[config.mk]
export PLATFORM = ihp-sg13g2
export DESIGN_NAME = alux_repeat_shifter
export DESIGN_NICKNAME = d
export VERILOG_FILES = /design/src/rtl/alux_pkg.sv /design/src/rtl/alux_shift_step.sv /design/src/rtl/alux_repeat_shifter.sv
export SDC_FILE = /design/constraint.sdc
export NUM_CORES = 1
export LEC_CHECK = 0
export BUFFER_PORTS_ARGS = -buffer_cell sg13g2_buf_2
export CORE_AREA = 20 20 146 149
export CTS_CLUSTER_DIAMETER = 50
export DETAILED_ROUTE_END_ITERATION = 8
export DIE_AREA = 0 0 166 169
export PLACE_DENSITY_LB_ADDON = 0.25
export SYNTH_ARGS = -nofsm -noshare
export SYNTH_HDL_FRONTEND = slang
export SYNTH_SLANG_ARGS = --single-unit
[constraint.sdc]
create_clock -name clk -period 1 [get_ports clk]
set_input_delay 0.1 -clock clk [delete_from_list [all_inputs] [get_ports clk]]
set_output_delay 0.1 -clock clk [all_outputs]
set_load 0.05 [all_outputs]
[src/rtl/alux_pkg.sv]
// Shared encodings and size helpers for the repeat shift/rotate unit.
package alux_pkg;

    // Operation encodings
    localparam logic [1:0] OP_RRC = 2'b00;
    localparam logic [1:0] OP_RRA = 2'b01;
    localparam logic [1:0] OP_RLA = 2'b10;
    localparam logic [1:0] OP_RRU = 2'b11;

    // Operand size encodings (2'b11 is reserved and behaves as word)
    localparam logic [1:0] SZ_BYTE = 2'b00;
    localparam logic [1:0] SZ_WORD = 2'b01;
    localparam logic [1:0] SZ_ADDR = 2'b10;

    typedef enum logic [0:0] {
        ST_IDLE  = 1'b0,
        ST_SHIFT = 1'b1
    } state_t;

    // Index of the active MSB for a given size; data_w is the address-word width.
    function automatic int unsigned size_msb(input logic [1:0] sz, input int unsigned data_w);
        int unsigned m;
        case (sz)
            SZ_BYTE: m = 32'd7;
            SZ_ADDR: m = data_w - 32'd1;
            default: m = 32'd15;
        endcase
        return m;
    endfunction

    // Mask of the active bits for a given size (widths up to 32 bits).
    function automatic logic [31:0] size_mask(input logic [1:0] sz, input int unsigned data_w);
        logic [31:0] m;
        case (sz)
            SZ_BYTE: m = 32'h0000_00FF;
            SZ_ADDR: begin
                if (data_w >= 32'd32) begin
                    m = 32'hFFFF_FFFF;
                end else begin
                    m = (32'd1 << data_w) - 32'd1;
                end
            end
            default: m = 32'h0000_FFFF;
        endcase
        return m;
    endfunction

endpackage

[src/rtl/alux_shift_step.sv]
// Combinational single-bit shift/rotate step on a size-masked operand.
module alux_shift_step
    import alux_pkg::*;
#(
    parameter int unsigned DATA_W = 20
) (
    input  logic [DATA_W-1:0] x,
    input  logic              c,
    input  logic [1:0]        op,
    input  logic [1:0]        size,
    output logic [DATA_W-1:0] x_next,
    output logic              c_next
);

    localparam int unsigned IDX_W = $clog2(DATA_W);

    logic [IDX_W-1:0]  msb_s;
    logic [DATA_W-1:0] mask_s;
    logic [DATA_W-1:0] top_s;
    logic [DATA_W-1:0] raw_s;

    assign msb_s  = IDX_W'(size_msb(size, DATA_W));
    assign mask_s = DATA_W'(size_mask(size, DATA_W));
    assign top_s  = DATA_W'(1'b1) << msb_s;

    // Select the bit entering at the active MSB (or LSB for RLA) and the bit leaving.
    always_comb begin
        raw_s  = x;
        c_next = c;
        case (op)
            OP_RRC: begin
                c_next = x[0];
                raw_s  = (x >> 1'b1) | (c ? top_s : {DATA_W{1'b0}});
            end
            OP_RRA: begin
                c_next = x[0];
                raw_s  = (x >> 1'b1) | (x[msb_s] ? top_s : {DATA_W{1'b0}});
            end
            OP_RLA: begin
                c_next = x[msb_s];
                raw_s  = x << 1'b1;
            end
            OP_RRU: begin
                c_next = x[0];
                raw_s  = x >> 1'b1;
            end
            default: begin
                c_next = c;
                raw_s  = x;
            end
        endcase
    end

    // Bits above the active MSB are always forced to zero.
    assign x_next = raw_s & mask_s;

endmodule

[src/rtl/alux_repeat_shifter.sv]
// Multi-cycle repeat shift/rotate unit: one single-bit step per clock for
// count_m1+1 steps, with registered result and flags held until the next op.
module alux_repeat_shifter
    import alux_pkg::*;
#(
    parameter int unsigned DATA_W = 20,
    parameter int unsigned CNT_W  = 4
) (
    input  logic              clk,
    input  logic              rst,
    input  logic              start,
    input  logic [1:0]        op,
    input  logic [1:0]        size,
    input  logic [CNT_W-1:0]  count_m1,
    input  logic [DATA_W-1:0] src,
    input  logic              Cin,
    input  logic              Vin,
    input  logic              Nin,
    input  logic              Zin,
    output logic              busy,
    output logic              done,
    output logic [DATA_W-1:0] result,
    output logic              Cout,
    output logic              Vout,
    output logic              Nout,
    output logic              Zout
);

    localparam int unsigned IDX_W = $clog2(DATA_W);

    state_t            state_r;
    state_t            next_state_s;

    logic [DATA_W-1:0] x_r;
    logic              c_r;
    logic [1:0]        op_r;
    logic [1:0]        size_r;
    logic [CNT_W-1:0]  cnt_r;

    logic [DATA_W-1:0] x_next_s;
    logic              c_next_s;
    logic [DATA_W-1:0] load_mask_s;
    logic [IDX_W-1:0]  msb_r_s;

    logic              load_s;
    logic              step_s;
    logic              finish_s;

    logic              busy_r;
    logic              done_r;
    logic [DATA_W-1:0] result_r;
    logic              cout_r;
    logic              vout_r;
    logic              nout_r;
    logic              zout_r;

    // V/N/Z inputs exist only for symmetry with the ALU interface.
    logic              unused_flags_s;
    assign unused_flags_s = Vin ^ Nin ^ Zin;

    assign load_mask_s = DATA_W'(size_mask(size, DATA_W));
    assign msb_r_s     = IDX_W'(size_msb(size_r, DATA_W));

    alux_shift_step #(
        .DATA_W (DATA_W)
    ) u_step (
        .x      (x_r),
        .c      (c_r),
        .op     (op_r),
        .size   (size_r),
        .x_next (x_next_s),
        .c_next (c_next_s)
    );

    // State register.
    always_ff @(posedge clk) begin
        if (rst) begin
            state_r <= ST_IDLE;
        end else begin
            state_r <= next_state_s;
        end
    end

    // Next-state logic: leave SHIFT on the edge that performs the last step.
    always_comb begin
        next_state_s = state_r;
        case (state_r)
            ST_IDLE: begin
                if (start) begin
                    next_state_s = ST_SHIFT;
                end else begin
                    next_state_s = ST_IDLE;
                end
            end
            ST_SHIFT: begin
                if (cnt_r == {CNT_W{1'b0}}) begin
                    next_state_s = ST_IDLE;
                end else begin
                    next_state_s = ST_SHIFT;
                end
            end
            default: next_state_s = ST_IDLE;
        endcase
    end

    // Output/control decode: load on accepted start, step while shifting.
    always_comb begin
        load_s   = 1'b0;
        step_s   = 1'b0;
        finish_s = 1'b0;
        case (state_r)
            ST_IDLE: begin
                load_s = start;
            end
            ST_SHIFT: begin
                step_s   = 1'b1;
                finish_s = (cnt_r == {CNT_W{1'b0}});
            end
            default: begin
                load_s   = 1'b0;
                step_s   = 1'b0;
                finish_s = 1'b0;
            end
        endcase
    end

    // Working operand, carry and remaining-step counter (remaining minus one).
    always_ff @(posedge clk) begin
        if (rst) begin
            x_r    <= {DATA_W{1'b0}};
            c_r    <= 1'b0;
            op_r   <= OP_RRC;
            size_r <= SZ_BYTE;
            cnt_r  <= {CNT_W{1'b0}};
        end else if (load_s) begin
            x_r    <= src & load_mask_s;
            c_r    <= Cin;
            op_r   <= op;
            size_r <= size;
            cnt_r  <= count_m1;
        end else if (step_s) begin
            x_r    <= x_next_s;
            c_r    <= c_next_s;
            cnt_r  <= cnt_r - CNT_W'(1'b1);
        end else begin
            x_r    <= x_r;
            c_r    <= c_r;
            cnt_r  <= cnt_r;
        end
    end

    // Registered outputs; result and flags update only on the final step.
    always_ff @(posedge clk) begin
        if (rst) begin
            busy_r   <= 1'b0;
            done_r   <= 1'b0;
            result_r <= {DATA_W{1'b0}};
            cout_r   <= 1'b0;
            vout_r   <= 1'b0;
            nout_r   <= 1'b0;
            zout_r   <= 1'b0;
        end else begin
            busy_r <= (next_state_s == ST_SHIFT);
            done_r <= finish_s;
            vout_r <= 1'b0;
            if (finish_s) begin
                result_r <= x_next_s;
                cout_r   <= c_next_s;
                nout_r   <= x_next_s[msb_r_s];
                zout_r   <= (x_next_s == {DATA_W{1'b0}});
            end else begin
                result_r <= result_r;
                cout_r   <= cout_r;
                nout_r   <= nout_r;
                zout_r   <= zout_r;
            end
        end
    end

    assign busy   = busy_r;
    assign done   = done_r;
    assign result = result_r;
    assign Cout   = cout_r;
    assign Vout   = vout_r;
    assign Nout   = nout_r;
    assign Zout   = zout_r;

endmodule

== Yosys cells after proc, flatten, opt, wreduce, memory -nomap -nowiden ==
Cells that the tools add are included.
W data, S select, Z words.
Operators by class
  add/sub/neg operators: 1
  magnitude comparators: 1
  equality and inequality tests: 5
  shift-type cells: 1
  muxes and demuxes: 23
  bitwise operators: 5
  reductions and logical operators: 7
Operators with widths (count)
  $mux W20: 4
  $pmux W20 S2: 2
  $pmux W20 S4: 1
  $and A20 B20 Y20: 2
  $or A19 B20 Y20: 2
  $logic_not A20 Y1: 1
  $shl A1 B5 Y20 const A: 1
  $bmux W1 S5: 2
  $pmux W5 S2: 1
  $mux W1: 9
  $eq A2 B2 Y1 const B: 4
  $mux W4: 2
  $logic_not A2 Y1: 3
  $lt A5 B6 Y1 const B: 1
  $logic_not A4 Y1: 1
  $pmux W1 S2: 2
  $sub A4 B1 Y4 const B: 1
  $reduce_or A3 Y1: 1
  $eq A2 B1 Y1 const B: 1
  $reduce_bool A2 Y1: 1
  $not A1 Y1: 1
Storage, ports and cells
  register bits: 54
  bits of input ports: 35
  output and inout port bits: 26
  word-level logic and storage cells: 54

== Longest topological paths before layout ==
Gate-level depths: netlist of run 1.
  word-level depth: 10
  gate-level depth with buffers: 8
  gate-level depth less buffers: 5

== Hierarchy ==
A second synthesis of run 1 with hierarchy kept.
Unflattened totals
  cell total of the unflattened synthesis: 354
  area, all modules: 5695.2 um2
Modules (own cells, without submodules)
  alux_repeat_shifter: instances 1, cells each 289, area each 4996.7 um2, sequential area each 2645.4 um2
  alux_shift_step: instances 1, cells each 65, area each 698.5 um2, sequential area each 0.0 um2

== Worst setup path before layout of run 1 ==
OpenSTA, ideal clock, no wires.
  kind: register to register
  start: register, netlist name busy
  end: register result_r[10] (netlist: result[10])
  setup time: 0.126 ns
  arrival: 0.984 ns
  data required time: 0.874 ns
  path slack: -0.110 ns
  stages on the path, launching flop included: 7
  buffers on the path: 1
  clock period less this slack: 1.110 ns
  cells stage by stage: dfrbpq_1 nor2b_1 nand2_1 nor2_2 buf_8 nand3_1 a21oi_1
RTL lines
  end signal: assignment: line alux_repeat_shifter.sv:157  | result_r <= {DATA_W{1'b0}};
  end signal: assignment: line alux_repeat_shifter.sv:167  | result_r <= x_next_s;
  end signal: assignment: line alux_repeat_shifter.sv:172  | result_r <= result_r;
  end: declaration: line alux_repeat_shifter.sv:51  | logic [DATA_W-1:0] result_r;

== Worst setup path in the final report of run 1 ==
  start: register op_r[0]
  end: register zout_r (netlist: Zout)
On the way
  longest elaborated chain between the ends: 4
  elaborated cells between the ends (all ways): 7
  those cells by class: eq/ne: 3; mux: 1; bitwise: 1; reduce/logical: 2
Ends and longest elaborated chain
  start: declaration: line alux_repeat_shifter.sv:36  | logic [1:0] op_r;
  start signal: assignment: line alux_repeat_shifter.sv:138  | op_r <= op;
  $eq A2 B2 Y1 (tied with other cells): line alux_shift_step.sv:30  | case (op)
  $pmux W20 S4 (*): line alux_shift_step.sv:30
  $and A20 B20 Y20 (*): line alux_shift_step.sv:55  | assign x_next = raw_s & mask_s;
  $logic_not A20 Y1 (*): line alux_repeat_shifter.sv:170  | zout_r <= (x_next_s == {DATA_W{1'b0}});
  end signal: assignment: line alux_repeat_shifter.sv:170
  end signal: assignment: line alux_repeat_shifter.sv:175  | zout_r <= zout_r;
  end: declaration: line alux_repeat_shifter.sv:55  | logic zout_r;
Every way passes the cells marked *; elsewhere a longest branch is shown, timed or not.
A chain may end at the register's enable or synchronous reset.

==> flow_metrics.tcl, run 1 <==
set metrics [dict create \
    status "finished with violations" \
    violations "negative setup slack" \
    cts_tree "done" \
    fmax_mhz 920.5 \
    avgViaCountPerCell 5.575 \
    stdcell_area_mm2 0.007519 \
    synth_flop_cell "dfrbpq_1" \
    worstPathRequired_ns 1.11 \
    dr_total_vias 2888 \
    die_h_um 169 \
    min_from "op[1]" \
    layout-drive-gt1-share_pct 29.73 \
    clkSinkCount 54 \
    worst_slew_pin_slew_ns 0.2212 \
    fanout_violations 0 \
    hold_buffers 0 \
    netlist_instances 336 \
    io_buffer_count 56 \
    reg2reg_depth 7 \
    final_hold_viol_count 0 \
    grtUsageTotal_pct 6.133 \
    wire_per_inst_um 24.42 \
    taps 0 \
    synthTopCellsByArea "dfrbpq_1 (48%), mux2_1 (10%), a21oi_1 (6.6%)" \
    p_per_area_mw_per_mm2 678.4 \
    rsz0062_at_grt "yes" \
    setup_viol 7 \
    area_growth_pct 37.49 \
    netlist.area_leader.share_pct 48.38 \
    critPathMaxFanout 8 \
    antenna_found_initial 0 \
    leakage_nw 546.5 \
    gr-total-overflow 0 \
    layout_setup_ws_ns -0.08635 \
    synth.avg_cell_area_um2 16.28 \
    gp_congestion 0.5307 \
    drt-total-wl_um 12650 \
    crit_path_end_kind "register" \
    syn_area_mm2 0.005469 \
    timing.slew.headroom_pct 91.18 \
    ys_ff_latch 54 \
    hold_path_class "input port to register" \
    finalMaxSlewViolations 0 \
    reg2reg_slack_ns -0.09 \
    synth_seq_area_share_pct 48.38 \
    dieWidth_um 166 \
    grt_pass1_vias 3049 \
    core_mm2 0.01569 \
    dieArea_mm2 0.02805 \
    period_needed_ns 1.086 \
    cts.path.max_buffers 2 \
    h-tree-depth 3 \
    arrival_ns 1.20 \
    post_dp_cell_area_mm2 0.006759 \
    grt_pass1_wl_um 19480 \
    critPathLaunch "op_r[0]" \
    cts_buffers 9 \
    ir_drop_uv 7519 \
    clockRootBuffer "buf_4" \
    whs_endpoint "op_r[1]" \
    grt_max_degree 9 \
    nNetsFinal 548 \
    synthDistinctLibCells 26 \
    yosysWarnings 1 \
    worstHoldPathCells 3 \
    detail-route-antenna-nets 0 \
    dp_hpwl_um 9797 \
    fin_crit_sh_pct 108.6 \
    finalSetupTns_ns -0.1746 \
    start_util_pct 34.86 \
    drv_cap 0 \
    drc 0 \
    timing.rr.end "Zout" \
    path_clk_slew_ns 0.05 \
    first_pass_iters 5 \
    drtIter0Drc 151 \
    yosysTopAreaCell "dfrbpq_1" \
    fin_total_pwr_mw 5.101 \
    crit_type "register to register" \
    final.setup_skew_ns 0.009004 \
    filler_cell_count 959 \
    io-pin-count 61 \
    dp_slack_ns -0.1090 \
    diodes 0 \
    row_count 33 \
    clock_latency_ns 0.24 \
    worstSetupStartpointType "register" \
    timing.rr.start "op_r[0]" \
]
## layer usage
metal | global-route usage (%) | vias up | routed length, um
Metal1 | - | 1523 | -
Metal2 | 15.69 | 1311 | 6940
Metal3 | 9.418 | 54 | 5449
Metal4 | 0.2609 | 0 | 259
Metal5 | 0 | - | 0
## sequential cells by signal, summed over array words and instances (netlist names)
signal,flops
x_r,20
result,20
Zout,1
size_r,2
c_r,1
op_r,2
cnt_r,4
busy,1
Nout,1
done,1
Cout,1
## cell usage after synthesis, types with 6 or more instances
cell,count
a21oi_1,40
a22oi_1,12
and2_1,9
buf_1,15
buf_2,6
dfrbpq_1,54
mux2_1,31
nand2_1,31
nand2b_1,8
nand3_1,21
nor2_1,37
nor3_1,22
o21ai_1,14
or2_1,6
## critical path: stages (launching register included)
cell	delay, ns
dfrbpq_1	0.19
nand2b_2	0.09
buf_8	0.09
buf_8	0.08
mux2_1	0.17
o21ai_1	0.10
nand4_1	0.13
o21ai_1	0.11
## cell usage in the layout (no fill, tap or decap), types with 3 or more instances in the layout
cell      netlist  routed
mux2_1         31      29
nand3_1        21      21
a21oi_2         0       6
nand4_1         3       3
buf_16          1       4
a21oi_1        40      34
buf_4           0      12
o21ai_1        14      14
buf_1          15      50
nor3_2          0      14
nor3_1         22       8
buf_8           3      15
a221oi_1        5       5
or2_1           6       6
dfrbpq_1       54      50
dfrbpq_2        0       4
tiehi           1      54
nand2b_1        8       8
inv_1           5       6
and2_1          9       8
a22oi_1        12      12
buf_2           6      71
nand2_1        31      29
nor2_1         37      21
nor2_2          4      20
## kinds of logic after synthesis
| family | after synthesis | share of synthesized area (%) |
|---|---|---|
| mux | 31 | 10.29 |
| simple gates | 148 | 22.80 |
| other cells | 2 | 0.2655 |
| compound gates | 71 | 12.67 |
| buf+inv | 30 | 5.608 |
| flops | 54 | 48.38 |
## worst max path at each step
stage / to / cells after the start
6_report: Zout / 7
5_1_grt: Zout / 6
4_1_cts: Zout / 6
3_5_place_dp: Zout / 6
3_3_place_gp: Zout / 6
2_1_floorplan: result[10] / 6
## what timing repair did
action / in CTS / in global routing
endpoints found under the hold margin: 0 / 0
setup buffers: 4 / 11
pin swaps: 11 / 30
resized for setup: 20 / 60
endpoints found under the setup margin: 43 / 47
## where the power goes
part	total [mW]	switching, mW	internal, mW
Clock	0.887	0.492	0.394
Combinational	1.05	0.552	0.500
Sequential	3.16	0.0716	3.09
## final cells by class
type,count,area (um^2),area share [%]
multi-input cells,250,2711,36.05
flip-flops and latches,54,2653,35.28
repair buffers,138,1550,20.61
tie cells,55,399.2,5.309
clock buffers,14,166.9,2.220
inverters,5,29.03,0.3861
clock inverters,2,10.89,0.1448
## metrics by stage
stage,util (%),instances,hold WS [ns]
floorplan,-,389,0.2058
global placement,43.08,491,0.2882
detailed placement,43.08,491,0.2906
CTS,45.13,511,0.02663
global route,47.93,518,0.02929
finish,47.93,518,0.04403
Power figures use the tool's default switching activity.
==> inputs of run 2 (changes only) <==
--- a/config.mk
+++ b/config.mk
@@ -5,11 +5,12 @@
 export SDC_FILE = /design/constraint.sdc
 export NUM_CORES = 1
 export LEC_CHECK = 0
+export ABC_AREA = 1
 export BUFFER_PORTS_ARGS = -buffer_cell sg13g2_buf_2
-export CORE_AREA = 20 20 146 149
+export CORE_AREA = 20 20 108 198
 export CTS_CLUSTER_DIAMETER = 50
 export DETAILED_ROUTE_END_ITERATION = 8
-export DIE_AREA = 0 0 166 169
+export DIE_AREA = 0 0 128 218
 export PLACE_DENSITY_LB_ADDON = 0.25
 export SYNTH_ARGS = -nofsm -noshare
 export SYNTH_HDL_FRONTEND = slang
==> run 2 against run 1 <==
  * The flow still finishes with violations (negative setup slack)
  * First-iteration DRC count fell by 6.0%
  * Cell count grew 11%
  * Total power up 11%
  * Register-to-register slack hardly changed
  * Count of clock-buffer cells in the layout unchanged
  * Critical path depth is 2 higher
  * Cell area increased by 2.0%
  * Synthesized cell count up 8.9%
  * Largest cell class is now registers
  * Highest routed layer unchanged
==> flow_metrics.tcl, run 2 <==
set metrics [dict create \
    worstSetupStartpointType "register" \
    drt-total-wl_um 13240 \
    ir_drop_uv 7552 \
    violations "negative setup slack" \
    avgViaCountPerCell 5.225 \
    clkSinkCount 54 \
    synth_seq_area_share_pct 50.32 \
    taps 0 \
    dr_total_vias 2999 \
    clockRootBuffer "buf_8" \
    grt_max_degree 9 \
    multi_input_area_mm2 0.002351 \
    layout-drive-gt1-share_pct 30.14 \
    fin_total_pwr_mw 5.678 \
    h-tree-depth 3 \
    drtIter0Drc 142 \
    synthTopCellsByArea "dfrbpq_1 (50%), nand2_1 (11%), a21oi_1 (8.1%)" \
    grt_pass1_wl_um 19870 \
    finalMaxSlewViolations 0 \
    seq_area_mm2 0.002654 \
    yosysWarnings 1 \
    core_mm2 0.01527 \
    clockPowerShare_pct 22.3 \
    antenna_found_initial 0 \
    synth_flop_cell "dfrbpq_1" \
    dieWidth_um 128 \
    critPathMaxFanout 6 \
    timing.rr.end "x_r[16]" \
    wire_per_inst_um 23.06 \
    fmax_mhz 912.6 \
    fin_crit_sh_pct 109.6 \
    row_count 46 \
    yosysTopAreaCell "dfrbpq_1" \
    status "finished with violations" \
    start_util_pct 34.43 \
    first_pass_iters 4 \
    crit_type "register to register" \
    finalSetupTns_ns -0.5411 \
    synth.avg_cell_area_um2 14.37 \
    io_buffer_count 56 \
    cts_tree "done" \
    crit_path_end_kind "register" \
    nNetsFinal 604 \
    path_clk_slew_ns 0.03 \
    cts_buffers 9 \
    metal2_length_um 7777 \
    pwr-share-comb_pct 20.7 \
    layout_commonest_cell "buf_2" \
    leakage_nw 516.8 \
    period_needed_ns 1.096 \
    p_int_mw 4.400 \
    switchingPower_mw 1.277 \
    whs_endpoint "x_r[14]" \
    reg2reg_depth 9 \
    rsz0062_at_grt "yes" \
    p_per_area_mw_per_mm2 740.5 \
    pwr-share-seq_pct 57.0 \
    layout_setup_ws_ns -0.09572 \
    diodes 0 \
    grt_pass1_vias 3008 \
    yosysMostFrequentCell "nand2_1" \
    gp_congestion 0.5139 \
    hold_path_class "input port to register" \
    detail-route-antenna-nets 0 \
    filler_cell_count 948 \
    worst_slew_pin_slew_ns 0.1780 \
    switching_share_pct 22.49 \
    timing.rr.start "op_r[1]" \
    worstPathRequired_ns 1.05 \
    drc 0 \
    ys_ff_latch 54 \
    die_h_um 218 \
    drv_cap 0 \
    dr_wl_metal4_um 788 \
    reg2reg_slack_ns -0.1 \
    io-pin-count 61 \
    synth_common_cells "nand2_1 (83), dfrbpq_1 (54), a21oi_1 (47)" \
    gr-total-overflow 0 \
    worstHoldPathCells 2 \
    final.setup_skew_ns 0.003597 \
    syn_area_mm2 0.005258 \
    timing.slew.headroom_pct 92.90 \
    final_hold_viol_count 0 \
    netlist_instances 366 \
    dp_hpwl_um 10710 \
    layout_common_cells "buf_2 (81), nand2_1 (65), buf_1 (58)" \
    netlist.area_leader.share_pct 50.32 \
    fanout_violations 0 \
    dieArea_mm2 0.02790 \
    synthDistinctLibCells 26 \
    cts.path.max_buffers 2 \
    setup_viol 16 \
    grtUsageTotal_pct 6.575 \
    metal3WireLength_um 4673 \
    min_from "rst" \
    area_growth_pct 45.82 \
    arrival_ns 1.14 \
    clock_latency_ns 0.18 \
]
-- run 2: changes by cell type after synthesis, sizes merged, moves of 6 or more --
| cell | previous run | this run |
|---|---|---|
| a21oi | 40 | 48 |
| and2 | 9 | 0 |
| inv | 5 | 31 |
| mux2 | 31 | 0 |
| nand2 | 31 | 87 |
| nor2 | 41 | 34 |
| nor3 | 22 | 2 |
| o21ai | 14 | 37 |
| or2 | 6 | 0 |
-- run 2: cells by family (layout without fill, tap and decap cells) --
family / Yosys count / in the layout / share of synthesized area [%]
other: 2 / 55 / 0.2761
AO/OA/AOI/OAI: 103 / 103 / 18.55
AND/OR/NAND/NOR: 156 / 156 / 23.50
flip-flops: 54 / 54 / 50.32
buffers and inverters: 51 / 206 / 7.351
-- run 2: layout make-up --
class,instances,area share [%]
clock buffers,14,3.242
multi-input cells,259,30.67
clock inverters,2,0.1420
flip-flops and latches,54,34.62
repair buffers,159,23.40
tie cells,55,5.206
inverters,31,2.721
-- run 2: power groups by stage --
stage | logic (mW) | registers [mW] | clock network [mW]
floorplan | 0.437 | 3.40 | 0
global placement | 0.966 | 3.26 | 0
detailed placement | 0.971 | 3.26 | 0
CTS | 1.03 | 3.24 | 1.31
global route | 1.28 | 3.25 | 1.38
finish | 1.18 | 3.24 | 1.26
-- run 2: critical path, stage by stage (launching register included) --
cell      delay, ns
dfrbpq_2       0.22
nand2_2        0.09
buf_8          0.10
nand2_1        0.04
nand3_1        0.15
buf_1          0.11
buf_4          0.07
o21ai_1        0.08
nand2_1        0.07
o21ai_1        0.04
-- run 2: per-layer routing --
layer   up-vias  share of wire, %  GRT usage (%)
Metal4        0               6.0         0.1637
Metal2     1313                59          19.01
Metal1     1613                 -              -
Metal5        -                 0              0
Metal3       73                35          8.252
-- run 2: timing repair --
item | 4_1_cts | 5_1_grt
resized for setup | 37 | 54
setup buffers | 3 | 16
pin swaps | 5 | 24
hold buffers | 0 | 0
setup endpoints to repair | 33 | 37
-- run 2: worst max path at each step --
stage | start | end | slack (ns) | cells after the start
3_5_place_dp | op_r[1] | Zout | -0.15 | 11
6_report | op_r[1] | x_r[16] | -0.1 | 9
3_3_place_gp | op_r[1] | Zout | -0.11 | 11
2_1_floorplan | busy | Zout | -0.15 | 12
4_1_cts | op_r[1] | Zout | -0.07 | 11
5_1_grt | op_r[1] | Zout | -0.18 | 11
-- run 2: per-stage QoR --
| stage | instances | hold WS (ns) | cell area (um^2) | worst slack (ns) | util (%) |
|---|---|---|---|---|---|
| 3_5_place_dp | 542 | 0.2771 | 6802 | -0.1504 | 44.54 |
| 4_1_cts | 561 | 0.07222 | 7239 | -0.07102 | 47.40 |
| 2_1_floorplan | 419 | 0.2066 | 5690 | -0.1531 | - |
| 5_1_grt | 574 | 0.07631 | 7668 | -0.1799 | 50.20 |
| 6_report | 574 | 0.09199 | 7668 | -0.09572 | 50.20 |
| 3_3_place_gp | 542 | 0.2724 | 6802 | -0.1125 | 44.54 |
